This design was run with modified .lib files in place of the original ASAP7 PDK's. Gate delays, capacitances and power were changed (see the excerpt below), so these are not the results of the original ASAP7. The PDK's .lef, .gds and wire RC files are unchanged.

==> src/rtl/mux81_rr_scheduler.sv <==
//------------------------------------------------------------------------------
// mux81_rr_scheduler : round-robin owner of a shared 8:1 mux (CSn/A/GNT)
// Revision 1.0
//------------------------------------------------------------------------------
`default_nettype none

module mux81_rr_scheduler #(
  parameter int HOLD_MAX   = 16,
  parameter int GAP_CYCLES = 1
) (
  input  logic       CLK,
  input  logic       RST,
  input  logic [7:0] REQ,
  output logic [7:0] GNT,
  output logic       CSn,
  output logic [2:0] A,
  output logic       BUSY
);

  localparam int HW = $clog2(HOLD_MAX + 1);
  localparam int GW = $clog2(GAP_CYCLES + 1);
  localparam logic [HW-1:0] HOLD_LAST = HW'(HOLD_MAX - 1);
  localparam logic [GW-1:0] GAP_LAST  = GW'(GAP_CYCLES - 1);

  typedef enum logic [1:0] {
    ST_IDLE  = 2'd0,
    ST_GRANT = 2'd1,
    ST_GAP   = 2'd2
  } state_e;

  state_e          state_q, state_d;
  logic [7:0]      gnt_q, gnt_d;
  logic            csn_q, csn_d;
  logic [2:0]      a_q, a_d;
  logic            busy_q, busy_d;
  logic [2:0]      ptr_q, ptr_d;
  logic [HW-1:0]   hold_cnt_q, hold_cnt_d;
  logic [GW-1:0]   gap_cnt_q, gap_cnt_d;

  logic            arb_found;
  logic [2:0]      arb_win;
  logic [2:0]      arb_idx;

  // Search starts one past the last owner so a hogging channel goes to the back.
  always_comb begin
    arb_found = 1'b0;
    arb_win   = 3'd0;
    arb_idx   = 3'd0;
    for (int k = 1; k <= 8; k++) begin
      arb_idx = ptr_q + 3'(k);
      if (!arb_found && REQ[arb_idx]) begin
        arb_found = 1'b1;
        arb_win   = arb_idx;
      end
    end
  end

  always_comb begin
    state_d    = state_q;
    gnt_d      = gnt_q;
    csn_d      = csn_q;
    a_d        = a_q;
    busy_d     = busy_q;
    ptr_d      = ptr_q;
    hold_cnt_d = hold_cnt_q;
    gap_cnt_d  = gap_cnt_q;

    case (state_q)
      ST_IDLE: begin
        if (arb_found) begin
          state_d    = ST_GRANT;
          a_d        = arb_win;
          gnt_d      = 8'b1 << arb_win;
          csn_d      = 1'b0;
          busy_d     = 1'b1;
          hold_cnt_d = '0;
        end
      end
      ST_GRANT: begin
        // Request drop and hold expiry collapse into one release.
        if (!REQ[a_q] || (hold_cnt_q == HOLD_LAST)) begin
          state_d   = ST_GAP;
          csn_d     = 1'b1;
          gnt_d     = 8'h00;
          ptr_d     = a_q;
          gap_cnt_d = '0;
        end else begin
          hold_cnt_d = hold_cnt_q + HW'(1);
        end
      end
      ST_GAP: begin
        if (gap_cnt_q == GAP_LAST) begin
          if (arb_found) begin
            state_d    = ST_GRANT;
            a_d        = arb_win;
            gnt_d      = 8'b1 << arb_win;
            csn_d      = 1'b0;
            busy_d     = 1'b1;
            hold_cnt_d = '0;
          end else begin
            state_d = ST_IDLE;
            busy_d  = 1'b0;
          end
        end else begin
          gap_cnt_d = gap_cnt_q + GW'(1);
        end
      end
      default: begin
        state_d = ST_IDLE;
        gnt_d   = 8'h00;
        csn_d   = 1'b1;
        busy_d  = 1'b0;
      end
    endcase
  end

  always_ff @(posedge CLK) begin
    if (RST) begin
      state_q    <= ST_IDLE;
      gnt_q      <= 8'h00;
      csn_q      <= 1'b1;
      a_q        <= 3'd0;
      busy_q     <= 1'b0;
      ptr_q      <= 3'd7;
      hold_cnt_q <= '0;
      gap_cnt_q  <= '0;
    end else begin
      state_q    <= state_d;
      gnt_q      <= gnt_d;
      csn_q      <= csn_d;
      a_q        <= a_d;
      busy_q     <= busy_d;
      ptr_q      <= ptr_d;
      hold_cnt_q <= hold_cnt_d;
      gap_cnt_q  <= gap_cnt_d;
    end
  end

  assign GNT  = gnt_q;
  assign CSn  = csn_q;
  assign A    = a_q;
  assign BUSY = busy_q;

endmodule

`default_nettype wire

==> config.mk <==
export PLATFORM = asap7
export DESIGN_NAME = mux81_rr_scheduler
export DESIGN_NICKNAME = d
export VERILOG_FILES = /design/src/rtl/mux81_rr_scheduler.sv
export SDC_FILE = /design/constraint.sdc
export NUM_CORES = 1
export LEC_CHECK = 0
export BUFFER_PORTS_ARGS = -buffer_cell BUFx4_ASAP7_75t_R
export CAP_MARGIN = 40
export CELL_PAD_IN_SITES_DETAIL_PLACEMENT = 1
export CELL_PAD_IN_SITES_GLOBAL_PLACEMENT = 1
export CORE_ASPECT_RATIO = 1.4
export CORE_MARGIN = 2
export CORE_UTILIZATION = 30
export CORNER = TC
export DETAILED_ROUTE_END_ITERATION = 10
export PLACE_DENSITY = 0.59
export SLEW_MARGIN = 15
export SYNTH_ARGS = -nofsm -noshare
export SYNTH_HDL_FRONTEND = slang
export SYNTH_SLANG_ARGS = --single-unit
export TC_NLDM_LIB_FILES = /design/modified/asap7sc7p5t_AO_RVT_TT_nldm_211120.lib /design/modified/asap7sc7p5t_INVBUF_RVT_TT_nldm_220122.lib /design/modified/asap7sc7p5t_OA_RVT_TT_nldm_211120.lib /design/modified/asap7sc7p5t_SIMPLE_RVT_TT_nldm_211120.lib /design/modified/asap7sc7p5t_SEQ_RVT_TT_nldm_220123.lib
==> constraint.sdc <==
# times in ps, capacitances in fF
create_clock -name CLK -period 920 [get_ports CLK]
set_clock_uncertainty 10 [all_clocks]
set_input_delay 184 -clock CLK [delete_from_list [all_inputs] [get_ports CLK]]
set_output_delay 184 -clock CLK [all_outputs]
set_load 2 [all_outputs]
==> asap7_excerpts/config.mk <==
# From asap7/config.mk (excerpt)
# A value set with ?= is a default, which the design's own settings replace.
export DONT_USE_CELLS          = *x1p*_ASAP7* *xp*_ASAP7*
export DONT_USE_CELLS          += SDF* ICG*
export PLACE_DENSITY ?= 0.60
export MIN_ROUTING_LAYER       ?= M2
export MIN_CLK_ROUTING_LAYER   ?= M4
export MAX_ROUTING_LAYER       ?= M7
==> asap7_excerpts/tech.lef <==
# From asap7/lef/asap7_tech_1x_201209.lef (excerpt)
LAYER M1
  TYPE ROUTING ;
  DIRECTION VERTICAL ;
  PITCH 0.036 ;
  WIDTH 0.018 ;
END M1
LAYER M2
  TYPE ROUTING ;
  DIRECTION HORIZONTAL ;
  WIDTH 0.018 ;
  PITCH 0.045 0.036 ;
END M2
LAYER M3
  TYPE ROUTING ;
  DIRECTION VERTICAL ;
  PITCH 0.036 ;
  WIDTH 0.018 ;
END M3
LAYER M4
  TYPE ROUTING ;
  DIRECTION HORIZONTAL ;
  PITCH 0.048 ;
  WIDTH 0.024 ;
END M4
LAYER M5
  TYPE ROUTING ;
  DIRECTION VERTICAL ;
  PITCH 0.048 ;
  WIDTH 0.024 ;
END M5
LAYER M6
  TYPE ROUTING ;
  DIRECTION HORIZONTAL ;
  PITCH 0.064 ;
  WIDTH 0.032 ;
END M6
LAYER M7
  TYPE ROUTING ;
  DIRECTION VERTICAL ;
  PITCH 0.064 ;
  WIDTH 0.032 ;
  TYPE ROUTING ;
  DIRECTION VERTICAL ;
END M7
# From asap7/lef/asap7sc7p5t_28_R_1x_220121a.lef (excerpt)
SITE asap7sc7p5t
  CLASS CORE ;
  SIZE 0.054 BY 0.270 ;
END asap7sc7p5t
==> asap7_excerpts/setRC.tcl <==
# From asap7/setRC.tcl (excerpt)
# kohm/um and fF/um, for estimates until the routed wires are extracted.
set_layer_rc -layer M2 -resistance 4.62311E-02 -capacitance 1.84542E-01
set_layer_rc -layer M3 -resistance 3.63251E-02 -capacitance 1.53955E-01
set_layer_rc -layer M4 -resistance 2.03083E-02 -capacitance 1.89434E-01
set_layer_rc -layer M5 -resistance 1.93005E-02 -capacitance 1.71593E-01
set_layer_rc -layer M6 -resistance 1.18619E-02 -capacitance 1.76146E-01
set_layer_rc -layer M7 -resistance 1.25311E-02 -capacitance 1.47030E-01
set_wire_rc -signal -resistance 3.23151E-02 -capacitance 1.73323E-01
set_wire_rc -clock -resistance 5.13971E-02 -capacitance 1.44549E-01
==> asap7_excerpts/modified/cells.lib <==
/* modified .lib: these are not the original PDK's values */
/* An excerpt, not the whole library; the values are the modified ones that the flow read. It holds,
   for a selection of cell families, the type with the most instances after synthesis of run 1. Some
   cells of the worst setup path after layout of run 1 are included. Some of that path's arcs have
   their delay table, with only the index points near the path's slews and loads. Of an arc's
   conditions, only those that set its delay on the path are kept. The other tables are samples, cut
   to their first index points. All files have the units and conditions of the first. Other cells,
   attributes and tables are omitted. */
/* /design/modified/asap7sc7p5t_AO_RVT_TT_nldm_211120.lib (modified) */
library (asap7sc7p5t_AO_RVT_TT_nldm_211120) {
  delay_model : table_lookup;
  capacitive_load_unit (1,ff);
  leakage_power_unit : "1pW";
  time_unit : "1ps";
  voltage_unit : "1V";
  nom_voltage : 0.7;
  lu_table_template (delay_template_7x7_x1) {
    variable_1 : input_net_transition;
    variable_2 : total_output_net_capacitance;
  }
  cell (AO21x1_ASAP7_75t_R) {
    area : 0.08748;
    leakage_power () {
      value : 80.0798;
    }
    pin (Y) {
      direction : output;
      function : "(A1 * A2) + (B)";
      max_capacitance : 46.08;
    }
    pin (A1) {
      direction : input;
      capacitance : 0.656109;
    }
    pin (A2) {
      direction : input;
      capacitance : 0.672624;
    }
    pin (B) {
      direction : input;
      capacitance : 0.67347;
    }
  }
  cell (AOI211x1_ASAP7_75t_R) {
    area : 0.17496;
    pin (Y) {
      direction : output;
      function : "(!A1 * !B * !C) + (!A2 * !B * !C)";
      max_capacitance : 46.08;
      timing () {
        related_pin : "A2";
        timing_sense : negative_unate;
        timing_type : combinational;
        cell_fall (delay_template_7x7_x1) {
          index_1 ("20, 40, 80");
          index_2 ("0.72, 1.44, 2.88");
          values ( \
            "32.1474, 39.1623, 53.0851", \
            "41.5544, 50.0694, 64.0241", \
            "55.3143, 66.0912, 83.704" \
          );
        }
      }
    }
    pin (A1) {
      direction : input;
      capacitance : 0.969195;
    }
    pin (A2) {
      direction : input;
      capacitance : 1.06797;
    }
    pin (B) {
      direction : input;
      capacitance : 1.03919;
    }
    pin (C) {
      direction : input;
      capacitance : 1.13774;
    }
  }
}
/* /design/modified/asap7sc7p5t_INVBUF_RVT_TT_nldm_220122.lib (modified) */
library (asap7sc7p5t_INVBUF_RVT_TT_nldm_211120) {
  lu_table_template (delay_template_7x7_x1) {
    variable_1 : input_net_transition;
    variable_2 : total_output_net_capacitance;
  }
  cell (BUFx2_ASAP7_75t_R) {
    area : 0.0729;
    leakage_power () {
      value : 107.777;
    }
    pin (Y) {
      direction : output;
      function : "A";
      max_capacitance : 92.16;
      timing () {
        related_pin : "A";
        timing_sense : positive_unate;
        timing_type : combinational;
        cell_rise (delay_template_7x7_x1) {
          index_1 ("5, 10, 20");
          index_2 ("1.44, 2.88, 5.76");
          values ( \
            "16.2821, 19.47, 25.2144", \
            "17.9913, 21.1121, 26.9619", \
            "21.0973, 24.2392, 29.9583" \
          );
        }
      }
    }
    pin (A) {
      direction : input;
      capacitance : 0.443452;
    }
  }
  cell (INVx1_ASAP7_75t_R) {
    area : 0.04374;
    leakage_power () {
      value : 39.3923;
    }
    pin (Y) {
      direction : output;
      function : "!A";
      max_capacitance : 46.08;
    }
    pin (A) {
      direction : input;
      capacitance : 0.539337;
    }
  }
  cell (INVx3_ASAP7_75t_R) {
    area : 0.0729;
    pin (Y) {
      direction : output;
      function : "!A";
      max_capacitance : 92.16;
      timing () {
        related_pin : "A";
        timing_sense : negative_unate;
        timing_type : combinational;
        cell_fall (delay_template_7x7_x1) {
          index_1 ("40, 80, 160");
          index_2 ("5.76, 11.52, 23.04");
          values ( \
            "32.9837, 46.4614, 67.6366", \
            "44.106, 62.7414, 90.1507", \
            "58.4641, 84.5409, 122.442" \
          );
        }
      }
    }
    pin (A) {
      direction : input;
      capacitance : 1.53717;
    }
  }
}
/* /design/modified/asap7sc7p5t_OA_RVT_TT_nldm_211120.lib (modified) */
library (asap7sc7p5t_OA_RVT_TT_nldm_211120) {
  lu_table_template (delay_template_7x7_x1) {
    variable_1 : input_net_transition;
    variable_2 : total_output_net_capacitance;
  }
  power_lut_template (power_template_7x7_x1) {
    variable_1 : input_transition_time;
    variable_2 : total_output_net_capacitance;
  }
  cell (OA211x2_ASAP7_75t_R) {
    area : 0.11664;
    leakage_power () {
      value : 145.77;
    }
    pin (Y) {
      direction : output;
      function : "(A1 * B * C) + (A2 * B * C)";
      max_capacitance : 92.16;
      timing () {
        related_pin : "C";
        timing_sense : positive_unate;
        timing_type : combinational;
        when : "(A1 * A2 * B)";
        cell_fall (delay_template_7x7_x1) {
          index_1 ("40, 80, 160");
          index_2 ("1.44, 2.88, 5.76");
          values ( \
            "76.1542, 82.3784, 92.2461", \
            "98.0597, 104.385, 114.27", \
            "132.343, 139.376, 150.238" \
          );
        }
      }
      internal_power () {
        related_pin : "C";
        when : "(!A1 * A2 * B)";
        rise_power (power_template_7x7_x1) {
          index_1 ("5, 10");
          index_2 ("1.44, 2.88, 5.76");
          values ( \
            "0.169679, 0.175253, 0.182374", \
            "0.167902, 0.173601, 0.181211" \
          );
        }
      }
    }
    pin (A1) {
      direction : input;
      capacitance : 0.453926;
    }
    pin (A2) {
      direction : input;
      capacitance : 0.480724;
    }
    pin (B) {
      direction : input;
      capacitance : 0.366245;
    }
    pin (C) {
      direction : input;
      capacitance : 0.376142;
    }
  }
}
/* /design/modified/asap7sc7p5t_SIMPLE_RVT_TT_nldm_211120.lib (modified) */
library (asap7sc7p5t_SIMPLE_RVT_TT_nldm_211120) {
  lu_table_template (delay_template_7x7_x1) {
    variable_1 : input_net_transition;
    variable_2 : total_output_net_capacitance;
  }
  power_lut_template (power_template_7x7_x1) {
    variable_1 : input_transition_time;
    variable_2 : total_output_net_capacitance;
  }
  cell (AND2x2_ASAP7_75t_R) {
    area : 0.08748;
    leakage_power () {
      value : 115.335;
    }
    pin (Y) {
      direction : output;
      function : "(A * B)";
      max_capacitance : 92.16;
      timing () {
        related_pin : "A";
        timing_sense : positive_unate;
        timing_type : combinational;
        cell_rise (delay_template_7x7_x1) {
          index_1 ("5, 10, 20");
          index_2 ("1.44, 2.88");
          values ( \
            "19.8178, 23.4722", \
            "21.0531, 24.6965", \
            "23.4076, 27.0447" \
          );
        }
      }
    }
    pin (A) {
      direction : input;
      capacitance : 0.449493;
    }
    pin (B) {
      direction : input;
      capacitance : 0.489479;
    }
  }
  cell (NAND2x1_ASAP7_75t_R) {
    area : 0.08748;
    leakage_power () {
      value : 48.3548;
    }
    pin (Y) {
      direction : output;
      function : "(!A) + (!B)";
      max_capacitance : 46.08;
      timing () {
        related_pin : "A";
        timing_sense : negative_unate;
        timing_type : combinational;
        cell_rise (delay_template_7x7_x1) {
          index_1 ("5, 10");
          index_2 ("0.72, 1.44");
          values ( \
            "9.6507, 12.4074", \
            "11.246, 14.0932" \
          );
        }
      }
      internal_power () {
        related_pin : "B";
        rise_power (power_template_7x7_x1) {
          index_1 ("5, 10, 20");
          index_2 ("0.72, 1.44");
          values ( \
            "0.234613, 0.243946", \
            "0.225383, 0.232695", \
            "0.216252, 0.221816" \
          );
        }
      }
    }
    pin (A) {
      direction : input;
      capacitance : 1.03969;
    }
    pin (B) {
      direction : input;
      capacitance : 1.03985;
    }
  }
  cell (NOR2x1_ASAP7_75t_R) {
    area : 0.08748;
    leakage_power () {
      value : 64.8296;
    }
    pin (Y) {
      direction : output;
      function : "(!A * !B)";
      max_capacitance : 46.08;
      timing () {
        related_pin : "B";
        timing_sense : negative_unate;
        timing_type : combinational;
        cell_rise (delay_template_7x7_x1) {
          index_1 ("80, 160");
          index_2 ("1.44, 2.88, 5.76");
          values ( \
            "41.6456, 57.3553, 81.9527", \
            "53.5328, 74.9116, 107.575" \
          );
        }
      }
    }
    pin (A) {
      direction : input;
      capacitance : 0.991346;
    }
    pin (B) {
      direction : input;
      capacitance : 1.00701;
    }
  }
  cell (OR3x1_ASAP7_75t_R) {
    area : 0.08748;
    leakage_power () {
      value : 52.3568;
    }
    pin (Y) {
      direction : output;
      function : "(A) + (B) + (C)";
      max_capacitance : 46.08;
      timing () {
        related_pin : "B";
        timing_sense : positive_unate;
        timing_type : combinational;
        cell_fall (delay_template_7x7_x1) {
          index_1 ("10, 20, 40");
          index_2 ("1.44, 2.88, 5.76");
          values ( \
            "47.2696, 55.9982, 71.1287", \
            "50.7932, 59.5168, 74.6497", \
            "57.4435, 66.2386, 81.4208" \
          );
        }
      }
    }
    pin (A) {
      direction : input;
      capacitance : 0.550103;
    }
    pin (B) {
      direction : input;
      capacitance : 0.514348;
    }
    pin (C) {
      direction : input;
      capacitance : 0.514614;
    }
  }
  cell (XNOR2x2_ASAP7_75t_R) {
    area : 0.16038;
    leakage_power () {
      value : 248.364;
    }
    pin (Y) {
      direction : output;
      function : "(A * B) + (!A * !B)";
      max_capacitance : 92.16;
      timing () {
        related_pin : "A";
        timing_sense : positive_unate;
        timing_type : combinational;
        when : "B";
        cell_rise (delay_template_7x7_x1) {
          index_1 ("5, 10");
          index_2 ("1.44, 2.88, 5.76");
          values ( \
            "28.6004, 33.4272, 41.7162", \
            "30.1084, 34.9345, 43.2252" \
          );
        }
      }
    }
    pin (A) {
      direction : input;
      capacitance : 1.04074;
    }
    pin (B) {
      direction : input;
      capacitance : 1.00617;
    }
  }
}
/* /design/modified/asap7sc7p5t_SEQ_RVT_TT_nldm_220123.lib (modified) */
library (asap7sc7p5t_SEQ_RVT_TT_nldm_220123) {
  lu_table_template (delay_template_7x7) {
    variable_1 : input_net_transition;
    variable_2 : total_output_net_capacitance;
  }
  power_lut_template (passive_power_template_7x1) {
    variable_1 : input_transition_time;
  }
  cell (DFFHQNx1_ASAP7_75t_R) {
    area : 0.2916;
    leakage_power () {
      value : 174.6;
    }
    pin (QN) {
      direction : output;
      function : "IQN";
      max_capacitance : 46.08;
      timing () {
        related_pin : "CLK";
        timing_sense : non_unate;
        timing_type : rising_edge;
        cell_rise (delay_template_7x7) {
          index_1 ("20, 40");
          index_2 ("2.88, 5.76, 11.52");
          values ( \
            "93.7956, 113.091, 147.361", \
            "101.638, 120.927, 155.217" \
          );
        }
      }
    }
    pin (CLK) {
      direction : input;
      capacitance : 0.579178;
      internal_power () {
        when : "(!D * !QN)";
        fall_power (passive_power_template_7x1) {
          index_1 ("5, 10");
          values ( \
            "0.556622, 0.553293" \
          );
        }
      }
    }
    pin (D) {
      direction : input;
      capacitance : 0.681763;
    }
    ff (IQN,IQNN) {
      clocked_on : "CLK";
      next_state : "!D";
    }
  }
}
The following results are with the modified .lib, not the original.
=== The excerpt's cells in the synthesized netlist of run 1 ===
{| class="wikitable"
|+ Cells by type
! cell !! count !! area of all instances (um^2)
|-
| INVx1 || 32 || 1.400
|-
| NAND2x1 || 27 || 2.362
|-
| DFFHQNx1 || 23 || 6.707
|-
| OA211x2 || 22 || 2.566
|-
| OR3x1 || 15 || 1.312
|-
| NOR2x1 || 14 || 1.225
|-
| AO21x1 || 13 || 1.137
|-
| BUFx2 || 6 || 0.437
|-
| XNOR2x2 || 5 || 0.802
|-
| AND2x2 || 5 || 0.437
|-
| AOI211x1 || 1 || 0.175
|-
| INVx3 || 1 || 0.073
|-
| types not in the excerpt (26) || 67 || 7.844
|-
| all cells || 231 || 26.477
|}

=== Worst setup path after layout of run 1, arc by arc ===
Loads are pin plus wire capacitance. Wire resistance can move a delay away from a plain table lookup.

* Kind: reg2reg
* Launch clock arrival: 50.3 ps

{| class="wikitable"
|+ Arc by arc
! cell !! arc !! edges !! wire delay to the input (ps) !! input transition (ps) !! fanout !! load capacitance (fF) !! arc delay (ps) !! output arrival (ps)
|-
| DFFHQNx1 || CLK to QN || rise to rise || 0.0 || 25.8 || 13 || 9.40 || 136.5 || 186.8
|-
| INVx3 || A to Y || rise to fall || 0.4 || 137.7 || 10 || 5.76 || 54.2 || 241.4
|-
| OA211x2 || C to Y || fall to fall || 0.3 || 66.5 || 2 || 1.36 || 90.3 || 332.0
|-
| OR3x1 || B to Y || fall to fall || 0.1 || 24.2 || 3 || 2.69 || 59.7 || 391.8
|-
| OAI21x1 || B to Y || fall to rise || 0.3 || 37.9 || 3 || 3.44 || 34.0 || 426.1
|-
| OR5x1 || A to Y || rise to rise || 0.4 || 58.7 || 3 || 3.16 || 58.9 || 485.3
|-
| AOI211x1 || A2 to Y || rise to fall || 0.5 || 48.7 || 2 || 2.58 || 65.2 || 551.0
|-
| NOR2x1 || B to Y || fall to rise || 0.3 || 80.4 || 2 || 2.67 || 54.9 || 606.2
|-
| AO22x1 || B2 to Y || rise to rise || 0.6 || 69.9 || 4 || 3.05 || 76.3 || 683.1
|-
| AO32x2 || A1 to Y || rise to rise || 0.2 || 55.4 || 1 || 0.75 || 64.6 || 747.9
|}

* Data arrival time: 748.0 ps
* Required time: 943.0 ps
* Path slack: 195.0 ps

The following results are with the modified .lib, not the original.
==> results of run 1 <==
[metal layers]
| layer | vias up | track usage (%) | wire (µm) |
|---|---|---|---|
| M7 | - | 0 | 0 |
| M6 | 0 | 0 | 0 |
| M5 | 0 | 1.25 | 20 |
| M4 | 24 | 0.724 | 18 |
| M3 | 56 | 9.99 | 360 |
| M2 | 1113 | 7.76 | 218 |
| M1 | 842 | - | - |
[cells by family after synthesis]
kind of cell    count (synthesis)  share of synthesized area [%]
flops                          23                           25.3
buf+inv                        47                           10.6
simple gates                   83                           29.2
xor+xnor                        5                           3.03
compound gates                 73                           31.8
[power by group]
group	leakage (µW)	internal [µW]	total, µW	switching, µW
sequential	0.00391	41.5	52.4	10.8
clock	0.000303	6.18	16.2	10.0
combinational	0.0146	87.0	179	91.8
total	0.0188	135	247	113
[final cells by class]
cell class,count,area [µm²]
fill,531,54.9
multi-input combinational,161,17.0
tap,80,2.33
clock inverter,1,0.0437
clock buffer,3,0.306
inverter,35,1.59
timing repair buffer,23,2.33
sequential,23,6.72
[registers in the layout, summed over array words and instances (netlist names)]
| register | count |
|---|---|
| A | 3 |
| BUSY | 1 |
| CSn | 1 |
| GNT | 8 |
| hold_cnt_q | 5 |
| ptr_q | 3 |
| state_q | 2 |
[worst max-delay path by stage]
stage | slack (ps) | endpoint | startpoint | cells after the start
2_1_floorplan | 261 | GNT[0]$_SDFFE_PP0P_ | REQ[1] | 9
3_3_place_gp | 177 | GNT[3]$_SDFFE_PP0P_ | REQ[5] | 10
3_5_place_dp | 178 | GNT[3]$_SDFFE_PP0P_ | REQ[5] | 10
4_1_cts | 194 | GNT[0]$_SDFFE_PP0P_ | ptr_q[1]$_SDFFE_PP1P_ | 9
5_1_grt | 159 | GNT[1]$_SDFFE_PP0P_ | ptr_q[1]$_SDFFE_PP1P_ | 9
6_report | 195 | GNT[1]$_SDFFE_PP0P_ | ptr_q[1]$_SDFFE_PP1P_ | 9
[per-stage QoR]
step | hold WS (ps) | area, µm²
global placement | 77.6 | 29.9
global route | 83.0 | 30.3
floorplan | 74.2 | 26.5
CTS | 78.1 | 30.3
detailed placement | 77.5 | 29.9
finish | 77.4 | 30.3
[critical path, cell delays in order (launching register included)]
cell and delay, ps:
DFFHQNx1_ASAP7_75t_R 137, INVx3_ASAP7_75t_R 54, OA211x2_ASAP7_75t_R 90, OR3x1_ASAP7_75t_R 60, OAI21x1_ASAP7_75t_R 34, OR5x1_ASAP7_75t_R 59, AOI211x1_ASAP7_75t_R 65, NOR2x1_ASAP7_75t_R 55
AO22x1_ASAP7_75t_R 76, AO32x2_ASAP7_75t_R 65
[cell usage in the layout (no fill, tap or decap), drive strengths merged]
cell / n
OAI21: 4
AND5: 1
AOI21: 4
OR5: 1
NAND3: 1
BUF: 26
OR3: 16
AO21: 13
NAND2: 29
NOR3: 1
AO22: 1
AO32: 11
OR4: 1
AOI211: 1
OR2: 7
OA211: 22
AND3: 2
NOR2: 15
AOI22: 1
DFFHQN: 23
AO31: 1
AND2: 5
XNOR2: 5
AND4: 4
AO221: 2
AO222: 2
OA21: 11
INV: 36
==> results, run 1 <==
- The worst register-to-register path has a setup slack of 195 ps.
- The count of cells along the worst hold path is 1.
- The count of port buffers added during placement is 22.
- The maximum operating frequency is 1.38 GHz.
- The clock passes through at most 2 buffers.
- For this design, the CTS-stage hold fixing added 0 buffers.
- The post-synth net total is 241.
- The layout-stage area growth over the synthesis result is 14.4%.
- Dividing the synthesized area by the synthesized cell count gives 0.115 µm².
- The count of buffers added by post-CTS timing repair for setup is 0.
- The max-cap violation count is 0.
- The repair_antennas step left the layout with diodes totalling 0.
- The final hold violation count is 0.
- The worst-case headroom to the max-slew limit is 54.7%.
- The largest net degree at the start of global routing is 20.
- The capture point of the worst reg-to-reg path is GNT[1]$_SDFFE_PP0P_.
- The die height is 15.1 µm.
- The critical path in this run is classified as flop to flop.
- The clock-pin transition on the worst setup and hold timing paths is 26 ps.
- The post-synthesis sequential element count is 23.
- The count of nets after finishing is 257.
- The first global-routing pass estimated 959 µm of wire.
- Of the synthesized area, sequential elements account for 25.3%.
- The total I/O pin count is 23.
- In this run, distinct cell masters in the synthesized netlist total 38.
- Sorting the synthesized cells by how often they occur yields 32 x INVx1_ASAP7_75t_R, 27 x NAND2x1_ASAP7_75t_R, 23 x DFFHQNx1_ASAP7_75t_R.
- For this run, design rule violations remaining after detail routing come to 0.
- In this run the biggest area consumer among cell types represents 25.3% of the synthesized area.
- The count of nets left with antenna violations once routing finished came out at 0.
- The data required time of the worst path is 943 ps.
- The arrival time at the worst endpoint is 748 ps.
- The clock latency on the worst-skew pair is 51 ps.
- The startpoint identified for the worst register-to-register timing path is ptr_q[1]$_SDFFE_PP1P_.
- Ranked by total cell area, the synthesized netlist is headed by DFFHQNx1_ASAP7_75t_R 25%, OA211x2_ASAP7_75t_R 9.7%, NAND2x1_ASAP7_75t_R 8.9%.
- The time the final worst path needs with I/O delays and setup is 725 ps.
- At the end of the flow the core is filled with cells to 35.6%.
- Power comes to 247 µW.
- The share of layout cells above drive strength 1 is 37.0%.
- The largest total area in the synthesized netlist belongs to DFFHQNx1_ASAP7_75t_R.
- The clock drives 23 sinks.
- The total via count in the routed design is 2,035.
- The most common flop cell mapped by yosys is DFFHQNx1_ASAP7_75t_R.
- The synthesized netlist occupies a cell area of 26.5 µm².
- In this run the static leakage power is 0.0188 µW.
- Dividing the detail-routed wire length by the instance count gives 1.89 µm.
- The via count of the first global-routing pass is 1,947.
- Once routing completed, OpenROAD measured the worst setup slack at 195 ps.
- The deepest level of the CTS H-tree is 1.
- The total overflow left after global routing is 0.
- The final setup violation count is 0.
- The worst hold path terminates at hold_cnt_q[4]$_SDFFE_PP0P_.
- The congestion estimate from routability-driven global placement came to 0.567.
- The first routing iteration left 97 violations.
- The endpoint type of the worst setup path is a flop.
- The async set-reset flop share out of synthesis is 0%.
- In this run, post-CTS repair resized a total of 0 instances.
- The post-route setup TNS is 0 ps.
- In this run, CTS created clock tree buffers numbering 3.
- The flow ran to the end, and the final reports show no timing, DRC or antenna violations.
- The clock tree from TritonCTS is done.
- Synthesis produced 231 cells.
- The die outline width is 11.9 µm.
- The finished layout holds 326 standard cells, fillers aside.
- The wire-length estimate of the detail-placed layout is 508 µm.
- The final max-slew violation count is 0.
- Of the available clock period, the critical path in the final layout requires 78.8%.
- The largest voltage drop on the vdd net is 1490 µV.
- The cell with the most instances after synthesis is INVx1_ASAP7_75t_R.
- For the worst flop-to-flop path, the logic depth is 9.
- The nature of the critical path startpoint is a flop.
- In this run the worst path has a maximum fanout of 13.
- After floorplanning, the core was divided into 40 placement rows.
- In this run the worst hold path is classified as flop to flop.
- For this run, the number of Yosys warnings is 1.
- Setup repair after global routing left no endpoint under its margin.
- For this design the ratio of total power to cell area is 8170 nW/µm².
- The length of the first detailed-routing pass in iterations is 3.
- The initial utilization of the core area, before any placement, comes to 31.1%.
- The final wirelength is 617 µm.
- The hold path startpoint is hold_cnt_q[4]$_SDFFE_PP0P_.
- Timing analysis after detailed placement gives a worst setup slack of 178 ps.
- Global routing consumed, over all layers together, 4.15% of the routing resources.
- The region available for standard cell placement spans 85.1 µm².
- The clock tree root driver cell is BUFx4_ASAP7_75t_R.
- Dividing the detail-routed via count by the number of cells gives 6.24.
- After detailed placement, the design holds a cell count of 322.
- The full die area is 180 µm².
- The slew at the pin with the worst max-slew slack is 145 ps.
No activity file was read; power rests on OpenSTA's default activity.
==> run 2, diff against run 1 <==
--- a/config.mk
+++ b/config.mk
@@ -14,7 +14,7 @@
 export CORE_UTILIZATION = 30
 export CORNER = TC
 export DETAILED_ROUTE_END_ITERATION = 10
-export PLACE_DENSITY = 0.59
+export PLACE_DENSITY = 0.61
 export SLEW_MARGIN = 15
 export SYNTH_ARGS = -nofsm -noshare
 export SYNTH_HDL_FRONTEND = slang
==> constraint.sdc (replaced) <==
# times in ps, capacitances in fF
create_clock -name CLK -period 619 [get_ports CLK]
set_clock_uncertainty 10 [all_clocks]
set_input_delay 123.8 -clock CLK [delete_from_list [all_inputs] [get_ports CLK]]
set_output_delay 123.8 -clock CLK [all_outputs]
set_load 2 [all_outputs]
The following results are with the modified .lib, not the original.
==> run 2 against run 1 <==
- final cell count increased by 13%
- hold slack gained 0.26 ps
- global-route usage rose by 0.24 points
- flip-flop and latch count stayed put
- count of clock-buffer cells in the layout unchanged
- die area did not move
- cell area rose by 15%
- via count is 11% higher
- non-clock buffer count increased by 44
- worst setup slack worse by 180 ps
- critical endpoint unchanged
- highest routed layer unchanged
==> results, run 2 (synthesis gave the netlist of run 1 again) <==
- The flow ran to the end, and the final reports show no timing, DRC or antenna violations.
- The final critical-path setup slack is 14.0 ps (-181 ps).
- The share of power burned in the clock network is 5.7% (-0.9 points).
- The layout-stage area growth over the synthesis result is 31.1%.
- The count of cells along the worst hold path is 1 (unchanged).
- The time the final worst path needs with I/O delays and setup is 605 ps (-120 ps).
- The starting utilization of the core area is 31.1% (unchanged).
- The count of port buffers added during placement is 22 (unchanged).
- The remaining design rule violation count is 0 (unchanged).
- The clock latency on the worst-skew pair came to 51 ps (about the same).
- The number of buffers created by CTS is 3 (unchanged).
- TritonCTS built the clock tree.
- The number of clock sinks is 23 (unchanged).
- The length of the first detailed-routing pass in iterations is 2 (-1).
- The switching power of the nets came to 179 µW (+59%).
- The final wirelength is 655 µm (+6.2%).
- The commonest non-fill, non-tap cell in the layout is BUFx3_ASAP7_75t_R.
- The routed via count divided by cell count is 6.08 (-2.6%).
- The capture point of the worst reg-to-reg path is GNT[1]$_SDFFE_PP0P_.
- The total via count in the routed design was 2,249 (+11%).
- The post-route setup TNS is 0 ps (unchanged).
- The share of layout cells above drive strength 1 is 47.2% (+10 points).
- The die outline width is 11.9 µm (unchanged).
- The number of flip-flops under the largest register name is 8 (unchanged).
- The total of fill cells in the finished design was 585 (+10%).
- The number of inserted diodes is 0 (unchanged).
- The final hold violation count is 0 (unchanged).
- The register-to-register path setup slack is 14 ps (-181 ps).
- The number of antenna-violating nets in the routed design is 0 (unchanged).
- STA classifies the critical path startpoint as a flop.
- The worst hold path begins at hold_cnt_q[4]$_SDFFE_PP0P_.
- The total instance count after detailed placement came to 360 (+12%).
- The leakage power came to 0.0247 µW (+31%).
- The clock-pin transition on the worst setup and hold timing paths came to 26 ps (about the same).
- The data required time of the worst path is 645 ps (-298 ps).
- The count of nets after finishing came to 301 (+17%).
- The startpoint of the worst register-to-register path is ptr_q[0]$_SDFFE_PP1P_.
- The via count of the first global-routing pass is 2,231 (+15%).
- The average detailed-routed wire length per instance was 1.77 µm (-6.5%).
- The final max-slew violation count is 0 (unchanged).
- The DRC marker count from the first detailed-route iteration is 54 (-44%).
- The post-route cell area is 34.7 µm² (+15%).
- The register area is 6.71 µm² (-0.22%).
- Clock tree synthesis selected as its root buffer the cell BUFx4_ASAP7_75t_R.
- The largest buffer count on any clock path is 2 (unchanged).
- The arrival time at the worst endpoint was 631 ps (-117 ps).
- The core region area came to 85.1 µm² (unchanged).
- The slew at the pin with the worst max-slew slack was 143 ps (-2.02 ps).
- The worst-case headroom to the max-slew limit came to 55.4% (+0.63 points).
- The setup path with the least slack is of type flop to flop.
- The number of cell rows came to 40 (unchanged).
- The largest voltage drop on the vdd net came to 2350 µV (+57%).
- The setup slack after placement is -15.9 ps (-194 ps).
- The portion of total power attributed to combinational logic is 77.7% (+5.4 points).
- The half-perimeter wire length of the detailed placement result is 537 µm (+5.7%).
- The total power consumption of the routed design is 428 µW (+73%).
- The wire length of the first global-routing pass came to 1040 µm (+8.2%).
- The switching power share of the total was 41.8% (-3.7 points).
- The maximum operating frequency is 1.65 GHz (+20%).
- The post-route clock period utilization came to 97.7% (+19 points).
- The global route total overflow is 0 (unchanged).
- The full die area is 180 µm² (unchanged).
- The worst hold path terminates at hold_cnt_q[4]$_SDFFE_PP0P_.
- The final weighted congestion in routability-driven placement was 0.595 (+4.9%).
- The worst setup path is captured at a flop.
- The largest net degree at the start of global routing is 21 (+5.0%).
- The top cell types in the final layout, fill and taps aside, are 38 x BUFx3_ASAP7_75t_R, 33 x INVx1_ASAP7_75t_R, 27 x NAND2x1_ASAP7_75t_R.
- The tightest min-delay check is of the flop to flop type.
- The final setup violation count is 0 (unchanged).
- The count of hold-fix buffers inserted at cts is 0 (unchanged).
- The maximum fanout count along the critical path is 8 (-5).
- The total routing resource utilization after global routing is 4.39% (+0.24 points).
- The depth of the most critical reg-to-reg path is 10 (+1).
- The deepest level of the CTS H-tree is 1 (unchanged).
- The part of the total power dissipated in sequential elements is 16.6% (-4.6 points).
- The die height came to 15.1 µm (unchanged).
- The total power per unit cell area is 12,300 nW/µm² (+51%).
- The area of the multi-input gates came to 17.1 µm² (+0.77%).
- The placed instance area was 33.5 µm² (+12%).
- The final instance count without filler cells came to 370 (+13%).
- The max-cap violation count was 0 (unchanged).
- The total I/O pin count was 23 (unchanged).
- The internal cell power was 249 µW (+85%).
run 2: power by group through the flow:
stage	sequential, µW	combinational, µW	clock [µW]
after floorplan	70.0	246	0
after global placement	72.9	323	0
after detailed placement	73.0	323	0
after CTS	71.0	325	24.7
after global routing	72.1	349	25.8
final	70.9	333	24.3
run 2: worst max path at each step:
stage | start | to | slack [ps] | cells past startpoint
floorplan | ptr_q[1]$_SDFFE_PP1P_ | GNT[0]$_SDFFE_PP0P_ | 6 | 9
global placement | REQ[2] | GNT[1]$_SDFFE_PP0P_ | -14 | 10
detailed placement | REQ[5] | GNT[1]$_SDFFE_PP0P_ | -16 | 11
CTS | ptr_q[0]$_SDFFE_PP1P_ | GNT[1]$_SDFFE_PP0P_ | 12 | 12
global route | ptr_q[0]$_SDFFE_PP1P_ | GNT[1]$_SDFFE_PP0P_ | -0.7 | 10
finish | ptr_q[0]$_SDFFE_PP1P_ | GNT[1]$_SDFFE_PP0P_ | 14 | 10
run 2: per-stage QoR:
step           hold slack [ps]  util (%)
6_report                  77.7      40.8
5_1_grt                   80.4      40.8
4_1_cts                   78.1      39.8
3_5_place_dp              77.6      39.4
3_3_place_gp              76.9      39.4
2_1_floorplan             74.2         -
run 2: what timing repair did:
item | 4_1_cts | 5_1_grt
setup buffers | 0 | 5
gates resized for setup | 0 | 4
setup endpoints to repair | 0 | 8
endpoints found under the hold margin | 0 | 0
run 2: layout make-up:
class | count | share of cell area [%]
timing repair buffer | 67 | 19.1
clock inverter | 1 | 0.126
multi-input combinational | 161 | 49.2
sequential | 23 | 19.3
clock buffer | 3 | 0.882
tap | 80 | 6.72
inverter | 35 | 4.58
run 2: worst max-delay path: stages (launching register included):
cell and delay (ps):
DFFHQNx1_ASAP7_75t_R 91, BUFx6f_ASAP7_75t_R 28, NAND2x1_ASAP7_75t_R 11, OA211x2_ASAP7_75t_R 59, OR3x2_ASAP7_75t_R 58, AO222x2_ASAP7_75t_R 70, AO32x1_ASAP7_75t_R 54, AO222x2_ASAP7_75t_R 77
OR2x2_ASAP7_75t_R 48, NOR2x2_ASAP7_75t_R 25, AO32x2_ASAP7_75t_R 55
run 2: metal layers:
layer	share of wire, %	vias up	global-route usage [%]	wire length (µm)
M7	0	-	0	0
M6	0	0	0	0
M5	3.8	0	1.41	25
M4	3.4	27	0.792	22
M3	59	60	10.8	385
M2	34	1232	7.87	221
M1	-	930	-	-
==> run 3, diff against run 2 <==
--- a/config.mk
+++ b/config.mk
@@ -5,6 +5,7 @@
 export SDC_FILE = /design/constraint.sdc
 export NUM_CORES = 1
 export LEC_CHECK = 0
+export ABC_AREA = 1
 export BUFFER_PORTS_ARGS = -buffer_cell BUFx4_ASAP7_75t_R
 export CAP_MARGIN = 40
 export CELL_PAD_IN_SITES_DETAIL_PLACEMENT = 1
@@ -14,7 +15,8 @@
 export CORE_UTILIZATION = 30
 export CORNER = TC
 export DETAILED_ROUTE_END_ITERATION = 10
-export PLACE_DENSITY = 0.61
+export GPL_TIMING_DRIVEN = 0
+export PLACE_DENSITY = 0.6
 export SLEW_MARGIN = 15
 export SYNTH_ARGS = -nofsm -noshare
 export SYNTH_HDL_FRONTEND = slang
The following results are with the modified .lib, not the original.
==> run 3 against run 2 <==
- flip-flop and latch count is the same
- largest power group unchanged
- count of clock-buffer cells in the layout stayed put
- sequential share of layout area shrank 3.1 points
- via count increased by 3.0%
- fmax rose by 5.5%
- final cell count is 17% higher
- sequential power is 0.7% higher
- die area is 25% higher
- critical path depth grew 6
- core utilization shrank 5.3 points
- global-route usage fell by 0.45 points
==> results, run 3 <==
- The total I/O pin count was 23 (unchanged).
- The total routing resource utilization after global routing was 3.95% (-0.45 points).
- The count of port buffers added during placement came to 21 (-4.5%).
- The time the final worst path needs with I/O delays and setup is 573 ps (-31.7 ps).
- The max-cap violation count is 0 (unchanged).
- The final hold violation count is 0 (unchanged).
- The data required time of the worst path came to 647 ps (+2 ps).
- The half-perimeter wire length of the detailed placement result is 609 µm (+13%).
- The yosys synthesis warning count was 1 (unchanged).
- The final setup violation count was 0 (unchanged).
- The clock-pin transition on the worst setup and hold timing paths is 28 ps (about the same).
- The remaining design rule violation count is 0 (unchanged).
- The number of clock sinks is 23 (unchanged).
- The post-route setup TNS is 0 ps (unchanged).
- After synthesis, the cell types taking the most area are NAND3x1_ASAP7_75t_R 24%, NAND2x1_ASAP7_75t_R 21%, DFFHQNx1_ASAP7_75t_R 19%.
- The maximum operating frequency is 1.74 GHz (+5.5%).
- The global route total overflow is 0 (unchanged).
- The clock tree root driver cell is BUFx4_ASAP7_75t_R.
- The final max-slew violation count is 0 (unchanged).
- The count of hold-fix buffers inserted at cts is 0 (unchanged).
- The DRC marker count from the first detailed-route iteration is 38 (-30%).
- The die height is 17.0 µm (+12%).
- The fraction of post-synthesis cell area in the top cell type by area is 24.0% (-1.3 points).
- The total power per unit cell area came to 12,900 nW/µm² (+4.5%).
- The worst setup path is captured at a flop.
- The core region area is 116 µm² (+37%).
- The via count of the first global-routing pass is 2,454 (+10%).
- STA classifies the critical path startpoint as a flop.
- The commonest non-fill, non-tap cell in the layout is NAND2x1_ASAP7_75t_R.
- The number of inserted diodes is 0 (unchanged).
- The number of buffers created by CTS is 3 (unchanged).
- The starting utilization of the core area is 30.9% (-0.17 points).
- The clock tree from TritonCTS is done.
- Traced cell by cell, the critical path runs through INVx3 > BUFx3 > NAND2x1 > NAND2x1 > NAND2x1 > AND2x2 > NOR2x1 > INVx1 > OA21x2 > INVx1 > NAND3x1 > AND3x1 > BUFx2 > NAND3x1 > NAND2x1 > AND2x2.
- The total via count in the routed design was 2,316 (+3.0%).
- Setup repair after global routing left no endpoint under its margin.
- The full die area is 225 µm² (+25%).
- The portion of the post-synthesis area used by sequential elements was 18.6% (-6.7 points).
- The number of flip-flops under the largest register name is 8 (unchanged).
- The largest total area in the synthesized netlist belongs to NAND3x1_ASAP7_75t_R.
- The largest net degree at the start of global routing is 14 (-33%).
- The share of layout cells above drive strength 1 is 24.8% (-22 points).
- The post-route clock period utilization is 92.6% (-5.1 points).
- The tightest min-delay check is of the flop to flop type.
- Counting instances in the post-synthesis netlist gives the leading cell types as 88 x NAND2x1_ASAP7_75t_R, 54 x NAND3x1_ASAP7_75t_R, 36 x INVx1_ASAP7_75t_R.
- The slew at the pin with the worst max-slew slack is 124 ps (-18.8 ps).
- The maximum fanout count along the critical path is 10 (+2).
- The average detailed-routed wire length per instance is 1.61 µm (-8.8%).
- Compared with the post-synthesis result, the final layout area differs by 14.6%.
- For this design, the slowest cell found on the critical path is DFFHQNx1_ASAP7_75t_R.
- The wire length of the first global-routing pass came to 1170 µm (+13%).
- The length of the first detailed-routing pass in iterations is 2 (unchanged).
- The async set-reset flop share out of synthesis is 0% (unchanged).
- The final wirelength is 699 µm (+6.7%).
- The synthesized instance count is 314 (+36%).
- The critical path's most frequent cell is NAND2x1_ASAP7_75t_R.
- The leakage power was 0.0225 µW (-8.6%).
- The largest voltage drop on the vdd net is 2540 µV (+8.0%).
- The netlist area before placement is 36.0 µm² (+36%).
- The worst-case headroom to the max-slew limit was 61.2% (+5.9 points).
- The delay contributed by the slowest stage of the critical path is 101 ps (+10 ps).
- The count of buffers added by post-CTS timing repair for setup came to 0 (unchanged).
- The die outline width is 13.3 µm (+11%).
- The count of cells along the worst hold path was 2 (+1).
- The average cell area after synthesis is 0.115 µm² (+0.10%).
- In the layout the commonest cells are 88 x NAND2x1_ASAP7_75t_R, 54 x NAND3x1_ASAP7_75t_R, 36 x INVx1_ASAP7_75t_R.
- Yosys instantiated no cell more often than NAND2x1_ASAP7_75t_R.
- The depth of the most critical reg-to-reg path was 16 (+6).
- For this run, the leading register cell type out of synthesis is DFFHQNx1_ASAP7_75t_R.
- The final weighted congestion in routability-driven placement is 0.513 (-14%).
- The run finished with clean final reports.
- The largest buffer count on any clock path is 2 (unchanged).
- The clock latency on the worst-skew pair came to 53 ps (about the same).
- The count of nets after finishing is 350 (+16%).
- The total of cells resized after clock tree synthesis is 0 (unchanged).
- The deepest level of the CTS H-tree is 1 (unchanged).
- The routed via count divided by cell count is 5.35 (-12%).
- The number of distinct library cells after synthesis is 25 (-34%).
- The utilization of the core after routing was 35.4% (-5.3 points).
- The total power consumption of the routed design is 532 µW (+24%).
- The number of cell rows is 47 (+18%).
- The post-synthesis sequential element count is 23 (unchanged).
- The arrival time at the worst endpoint was 602 ps (-29 ps).
- The category of the critical setup timing path is flop to flop.
- The post-synth net total was 324 (+34%).
- The number of antenna-violating nets in the routed design was 0 (unchanged).
run 3: cell count changes after synthesis, moves of 5 or more:
cell                 previous run  this run
NOR2x1_ASAP7_75t_R             14         7
AND3x1_ASAP7_75t_R              2        14
AOI21x1_ASAP7_75t_R             4         9
OA211x2_ASAP7_75t_R            22         0
OR3x1_ASAP7_75t_R              15         2
NAND2x1_ASAP7_75t_R            27        88
OA21x2_ASAP7_75t_R             11         1
NAND3x1_ASAP7_75t_R             1        54
XOR2x2_ASAP7_75t_R              0         5
AO32x1_ASAP7_75t_R              7         0
AND2x2_ASAP7_75t_R              5        21
XNOR2x2_ASAP7_75t_R             5         0
run 3: worst max-delay path, delay by kind of cell (launching register included):
family | cells | cell delay, ps
AOI/OAI and AO/OA | 1 | 46
and+or+nand+nor | 10 | 207
DFF | 1 | 101
buffers and inverters | 5 | 192
run 3: per-stage QoR:
stage / instance area [µm²] / cells / hold WS [ps] / worst slack, ps
floorplan: 36.0 / 314 / 72.4 / 88.0
global placement: 40.9 / 429 / 75.2 / 45.1
detailed placement: 40.9 / 429 / 77.3 / 42.8
CTS: 41.3 / 433 / 76.6 / 41.4
global route: 41.3 / 433 / 78.8 / 21.2
finish: 41.3 / 433 / 75.8 / 45.7
run 3: path summary, 6_finish.rpt:
| path | slack, ps | to | startpoint |
|---|---|---|---|
| worst max register to register | 46 | GNT[5]$_SDFFE_PP0P_ | ptr_q[0]$_SDFFE_PP1P_ |
| worst min register to register | 76 | hold_cnt_q[1]$_SDFFE_PP0P_ | hold_cnt_q[1]$_SDFFE_PP0P_ |
| worst max-delay path | 46 | GNT[5]$_SDFFE_PP0P_ | ptr_q[0]$_SDFFE_PP1P_ |
| worst min-delay path | 76 | hold_cnt_q[1]$_SDFFE_PP0P_ | hold_cnt_q[1]$_SDFFE_PP0P_ |
run 3: final cells by class:
| class | count | area, µm² |
|---|---|---|
| clock inverters | 1 | 0.0729 |
| repair buffers | 21 | 2.14 |
| plain buffers | 15 | 1.56 |
| inverters | 42 | 1.95 |
| clock buffers | 3 | 0.306 |
| flip-flops and latches | 23 | 6.71 |
| fillers | 723 | 75.2 |
| multi-input cells | 234 | 25.8 |
| well taps | 94 | 2.74 |
run 3: layer usage:
metal  wire (µm)  global-route usage, %
M2           275                   7.67
M3           383                   9.16
M4            15                  0.469
M5            25                   1.58
M7             0                      0
M6             0                      0
run 3: kinds of logic (layout without fill, tap and decap cells):
| kind of cell | count (synthesis) | in the layout | synth area share, % |
|---|---|---|---|
| xor gates and xnor gates | 5 | 5 | 2.23 |
| AOI/OAI and AO/OA | 28 | 28 | 8.38 |
| buffers and inverters | 57 | 82 | 9.75 |
| DFF | 23 | 23 | 18.6 |
| and+or+nand+nor | 201 | 201 | 61.0 |
run 3: report_power, final:
group	leakage [µW]	switching, µW	total (µW)	internal [µW]
Combinational	0.0183	258	435	177
Sequential	0.00388	7.12	71.4	64.3
Clock	0.000342	16.4	26.2	9.78
Total	0.0225	281	532	251
